===== src/rtl/fir_pkg.sv =====
// fir_pkg: shared state type, pipeline depth and saturation helper for the FIR engine
package fir_pkg;
   typedef enum logic [2:0] {CLEAR, IDLE, RUN, DRAIN, DONE} fir_state_t;
   localparam int PIPE_LAT = 2;
   function automatic longint sat_clamp(input int width);
      return (64'sd1 <<< (width - 1)) - 64'sd1;
   endfunction
endpackage


===== src/rtl/mac_mult_stage.sv =====
// mac_mult_stage: two-stage registered signed multiplier (operand reg, product reg) in SB_MAC16 style
module mac_mult_stage #(
   parameter int A_W = 24,
   parameter int B_W = 16
) (
   input  logic                     clk,
   input  logic                     reset,
   input  logic                     i_en,
   input  logic signed [A_W-1:0]    i_a,
   input  logic signed [B_W-1:0]    i_b,
   output logic signed [A_W+B_W-1:0] o_p
);
   localparam int P_W = A_W + B_W;
   logic signed [A_W-1:0] r_a;
   logic signed [B_W-1:0] r_b;
   always_ff @(posedge clk) begin
      if (reset) begin
         r_a <= '0;
         r_b <= '0;
         o_p <= '0;
      end else if (i_en) begin
         r_a <= i_a;
         r_b <= i_b;
         o_p <= P_W'(r_a) * P_W'(r_b);
      end
   end
endmodule


===== src/rtl/fir_mac_engine.sv =====
// fir_mac_engine: time-multiplexed FIR with one shared multiplier, shift scaling and saturation
module fir_mac_engine
   import fir_pkg::*;
#(
   parameter int NTAPS  = 8,
   parameter int DATA_W = 24,
   parameter int COEF_W = 16,
   parameter int OUT_W  = 24,
   parameter int SHIFT  = 15
) (
   input  logic                     clk,
   input  logic                     reset,
   input  logic signed [DATA_W-1:0] sample_in,
   input  logic                     sample_valid,
   output logic                     sample_ready,
   input  logic                     coef_we,
   input  logic [$clog2(NTAPS)-1:0] coef_addr,
   input  logic signed [COEF_W-1:0] coef_data,
   output logic                     coef_err,
   output logic signed [OUT_W-1:0]  y_out,
   output logic                     y_valid,
   output logic                     sat,
   output logic                     busy
);
   localparam int K_W   = $clog2(NTAPS);
   localparam int P_W   = DATA_W + COEF_W;
   localparam int ACC_W = P_W + K_W;
   localparam logic signed [ACC_W-1:0] MAXV = ACC_W'(sat_clamp(OUT_W));
   localparam logic signed [ACC_W-1:0] MINV = ~MAXV;
   fir_state_t r_state, w_next;
   logic [K_W-1:0] r_wp, r_k;
   logic [PIPE_LAT-1:0] r_vld;
   logic signed [DATA_W-1:0] r_hist [NTAPS];
   logic signed [COEF_W-1:0] r_coef [NTAPS];
   logic signed [ACC_W-1:0] r_acc, w_t;
   logic signed [P_W-1:0] w_p;
   logic r_pend, w_accept, w_issue, w_hi, w_lo;
   assign w_accept     = r_state == IDLE && sample_valid;
   assign w_issue      = r_state == RUN;
   assign sample_ready = r_state == IDLE;
   assign busy         = r_state != IDLE;
   assign w_t          = r_acc >>> SHIFT;
   assign w_hi         = w_t > MAXV;
   assign w_lo         = w_t < MINV;
   // r_k doubles as the CLEAR index, the tap index and the DRAIN counter
   always_comb begin
      w_next = r_state;
      case (r_state)
         CLEAR:   w_next = (r_k == K_W'(NTAPS - 1)) ? IDLE : CLEAR;
         IDLE:    w_next = sample_valid ? RUN : IDLE;
         RUN:     w_next = (r_k == K_W'(NTAPS - 1)) ? DRAIN : RUN;
         DRAIN:   w_next = (r_k == K_W'(PIPE_LAT - 1)) ? DONE : DRAIN;
         DONE:    w_next = IDLE;
         default: w_next = CLEAR;
      endcase
   end
   always_ff @(posedge clk) begin
      if (reset) begin
         r_state  <= CLEAR;
         r_k      <= '0;
         r_wp     <= '0;
         r_vld    <= '0;
         r_acc    <= '0;
         r_pend   <= 1'b0;
         y_out    <= '0;
         y_valid  <= 1'b0;
         sat      <= 1'b0;
         coef_err <= 1'b0;
      end else begin
         r_state  <= w_next;
         r_k      <= (r_state == IDLE) ? '0 : r_k + 1'b1;
         r_wp     <= r_wp + K_W'(r_state == DONE);
         r_vld    <= {r_vld[PIPE_LAT-2:0], w_issue};
         r_acc    <= w_accept ? '0 : r_vld[PIPE_LAT-1] ? r_acc + ACC_W'(w_p) : r_acc;
         r_pend   <= r_state == DONE;
         y_valid  <= r_pend;
         coef_err <= coef_we && r_state != IDLE;
         if (r_pend) begin
            y_out <= w_hi ? MAXV[OUT_W-1:0] : w_lo ? MINV[OUT_W-1:0] : w_t[OUT_W-1:0];
            sat   <= w_hi | w_lo;
         end
      end
   end
   always_ff @(posedge clk) begin
      if (r_state == CLEAR || w_accept)
         r_hist[(r_state == CLEAR) ? r_k : r_wp] <= (r_state == CLEAR) ? '0 : sample_in;
      if (coef_we && r_state == IDLE)
         r_coef[coef_addr] <= coef_data;
   end
   mac_mult_stage #(.A_W(DATA_W), .B_W(COEF_W)) u_mult (
      .clk   (clk),
      .reset (reset),
      .i_en  (w_issue | (|r_vld)),
      .i_a   (r_hist[r_wp - r_k]),
      .i_b   (r_coef[r_k]),
      .o_p   (w_p)
   );
endmodule


===== config.mk =====
export PLATFORM = asap7
export DESIGN_NAME = fir_mac_engine
export DESIGN_NICKNAME = d
export VERILOG_FILES = /design/src/rtl/fir_pkg.sv /design/src/rtl/mac_mult_stage.sv /design/src/rtl/fir_mac_engine.sv
export SDC_FILE = /design/constraint.sdc
export NUM_CORES = 2
export LEC_CHECK = 0
export ABC_AREA = 0
export BUFFER_PORTS_ARGS = -buffer_cell BUFx2_ASAP7_75t_R
export CAP_MARGIN = 15
export CORE_UTILIZATION = 40
export CORNER = BC
export CTS_CLUSTER_SIZE = 25
export DETAILED_ROUTE_END_ITERATION = 16
export SLEW_MARGIN = 20
export SYNTH_ARGS = -nofsm -noshare
export SYNTH_HDL_FRONTEND = slang
export SYNTH_SLANG_ARGS = --single-unit

===== constraint.sdc =====
# times in ps, capacitances in fF
create_clock -name clk -period 1140 [get_ports clk]
set_clock_uncertainty 5 [all_clocks]
set_input_delay 0 -clock clk [delete_from_list [all_inputs] [get_ports clk]]
set_output_delay 0 -clock clk [all_outputs]
set_load 2 [all_outputs]

==> impl_metrics.ini <==
[route]
wl_per_cell_um = 2.09
wl_m4_um = 691
drt_iter0_markers = 798
dr.pass1.iters = 6
finalWirelength_um = 10600
drc_errors = 0
via_per_inst = 7.02
via_count = 35381
ant_nets = 0
wl_m2_um = 4550
wl_m3_um = 5170

[setup_path]
reg2reg_depth = 22
crit_required_ps = 1206
cp.arrival_ps = 874
endpoint_kind = flip-flop
path_max_fanout = 29
crit_type = reg -> reg
start_kind = flip-flop

[placed_design]
hpwl_um = 7150
place_congestion = 0.564
io_buffer_count = 75
place_area_um2 = 536

[finish]
drive_gt1_share_pct = 33.9
antenna_cells = 0
finalInstanceArea_um2 = 571
nets = 5080
fillCellCount = 6876
syn_to_final_growth_pct = 5.58

[flow_run]
drv_cap = 0

[cts]
cts_buffers = 27
postCtsHoldBufs = 312
clk_pin_slew_worst_paths_ps = 15
postCtsSetupBuffers = 0
clock_sinks = 482
cts_root_buf = BUFx8
clock_latency_ps = 88
h-tree-depth = 1
cts_buffer_depth = 3
cts_resized = 0
cts_tree = built

[synth]
synth.top_cells.by_count = 711 x INVx1, 544 x NOR2x1, 482 x DFFHQNx1, 350 x AO21x1, 349 x FAx1
avgSynthCellArea_um2 = 0.119
synthesis.nets = 4938
ys_types = 46
synth.most_common_cell = INVx1
syn_area_um2 = 541
synth_top_area_cell = DFFHQNx1
async_reset_ff_share_pct = 0
synth.yosys.seq_area_share_pct = 26.0
synth_top_area_share_pct = 26.0
synth_flop_cell = DFFHQNx1
synth_area_leaders = DFFHQNx1 26%, FAx1 13%, NOR2x1 8.8%
yosys_warnings = 1
synth_cells = 4542
ys_seq_elements = 482

[floorplan]
rows = 135
die_w_um = 38.8
dieHeight_um = 38.8
core_area_um2 = 1340
pin_count = 76
start_util_pct = 40.4
dieArea_um2 = 1500

[timing]
fin_tns_setup_ps = 0
slew_headroom_pct = 23.1
setup_viol = 0
min_period_ps = 808
finalMaxSlewViolations = 0
fin_crit_sh_pct = 70.9
finalHoldViolCount = 0
tightest_slew_ps = 246
hold_ws_ps = 4.84
rsz0062_at_grt = no
timing.fmax_mhz = 1240

[power]
power_frac_comb_pct = 21.7
fin_total_pwr_mw = 1.75
powerDensity_nw_per_um2 = 3070
p_leak_nw = 401
pwr-share-seq_pct = 49.1
p_int_mw = 1.29
p_sw_share_pct = 26.1
p_switching_uw = 457
vdd_drop_max_mv = 1.72
clkPwrFrac_pct = 29.2

[hold_path]
min_path_cells = 8
min_path_type = in -> reg

[grt]
grt_pass1_vias = 33157
grt_util_all_layers_pct = 8.38
grt_start_max_net_pins = 103
grt.overflow.total = 0
grt_pass1_wl_um = 17000

[run_status]
status = complete, no violations
==> worst max-delay path, cell delays in order (launching register included) <==
cell and delay (ps):
DFFHQNx1 122, XNOR2x2 39, XNOR2x2 26, NOR2x1 33, INVx1 16, AO21x1 21
AOI21x1 48, FAx1 60, INVx1 15, FAx1 32, INVx1 13, FAx1 31
INVx1 13, FAx1 110, MAJx2 46, MAJx2 23, MAJx2 21, MAJx2 20
MAJx2 20, MAJx2 21, OR4x1 26, AND2x2 18, NAND3x2 12
==> stage by stage <==
stage          utilization (%)  setup WS (ps)  instances
3_5_place_dp              40.1            330       4681
3_3_place_gp              40.0            334       4679
2_1_floorplan                -            453       4542
4_1_cts                   42.7            330       5042
6_report                  42.7            332       5042
5_1_grt                   42.7            298       5042
==> power groups by stage <==
stage                     sequential (mW)  combinational, mW  clock, mW
after global routing                0.864              0.398      0.537
after floorplan                     0.877              0.335          0
final                               0.860              0.380      0.511
after CTS                           0.861              0.380      0.521
after detailed placement            0.883              0.360          0
after global placement              0.883              0.358          0
==> cell type report <==
class | count | area [um2] | share of cell area [%]
multi-input cells | 3040 | 346 | 60.6
flip-flops and latches | 482 | 141 | 24.6
repair buffers | 421 | 31.4 | 5.49
inverters | 712 | 31.2 | 5.47
clock buffers | 41 | 10.5 | 1.84
well taps | 338 | 9.86 | 1.73
clock inverters | 8 | 1.39 | 0.243
==> kinds of logic after synthesis <==
group	after synthesis	share of synthesized area [%]
AO/OA/AOI/OAI	936	18.2
XOR/XNOR	233	6.95
adder cells (fa/ha/maj)	444	15.5
buffers and inverters	1020	10.0
flip-flops	482	26.0
AND/OR/NAND/NOR	1427	23.3
==> worst paths after layout <==
check,slack (ps),end,from
setup / recovery,332,u_mult.o_p[39],u_mult.r_b[2]
setup reg to reg,332,u_mult.o_p[39],u_mult.r_b[2]
hold reg to reg,30,y_out[16],y_out[16]
hold / removal,5,r_hist[1][13],sample_in[13]
==> cells in the final DEF (no fill, tap or decap), types with 27 or more instances in the layout <==
| cell type | n |
|---|---|
| OR3x1 | 112 |
| INVx1 | 710 |
| OAI21x1 | 70 |
| AOI21x1 | 50 |
| AOI211x1 | 27 |
| NOR2x1 | 544 |
| OR2x2 | 185 |
| BUFx3 | 31 |
| MAJx2 | 95 |
| NAND2x1 | 285 |
| OA21x2 | 236 |
| OA211x2 | 179 |
| AND2x2 | 185 |
| AO21x1 | 350 |
| DFFHQNx1 | 480 |
| XNOR2x2 | 104 |
| BUFx2 | 392 |
| FAx1 | 349 |
| XOR2x2 | 114 |
| AND3x1 | 76 |
==> layer usage <==
layer  part of all wire, %  GRT usage [%]  vias up
M1                       -              -    13725
M2                      43           21.5    20251
M3                      49           17.1     1309
M4                     6.5           1.27       96
M5                     1.4          0.814        0
M6                       0              0        0
M7                       0              0        -
==> flip-flops by register name (all words and copies together) (netlist names), 2 cells and up <==
signal / cells
u_mult.o_p: 40
u_mult.r_a: 24
r_k: 3
r_hist: 192
r_vld: 2
u_mult.r_b: 16
r_coef: 128
r_wp: 3
r_acc: 43
r_state: 3
y_out: 24
(Power assumes the default switching activity.)
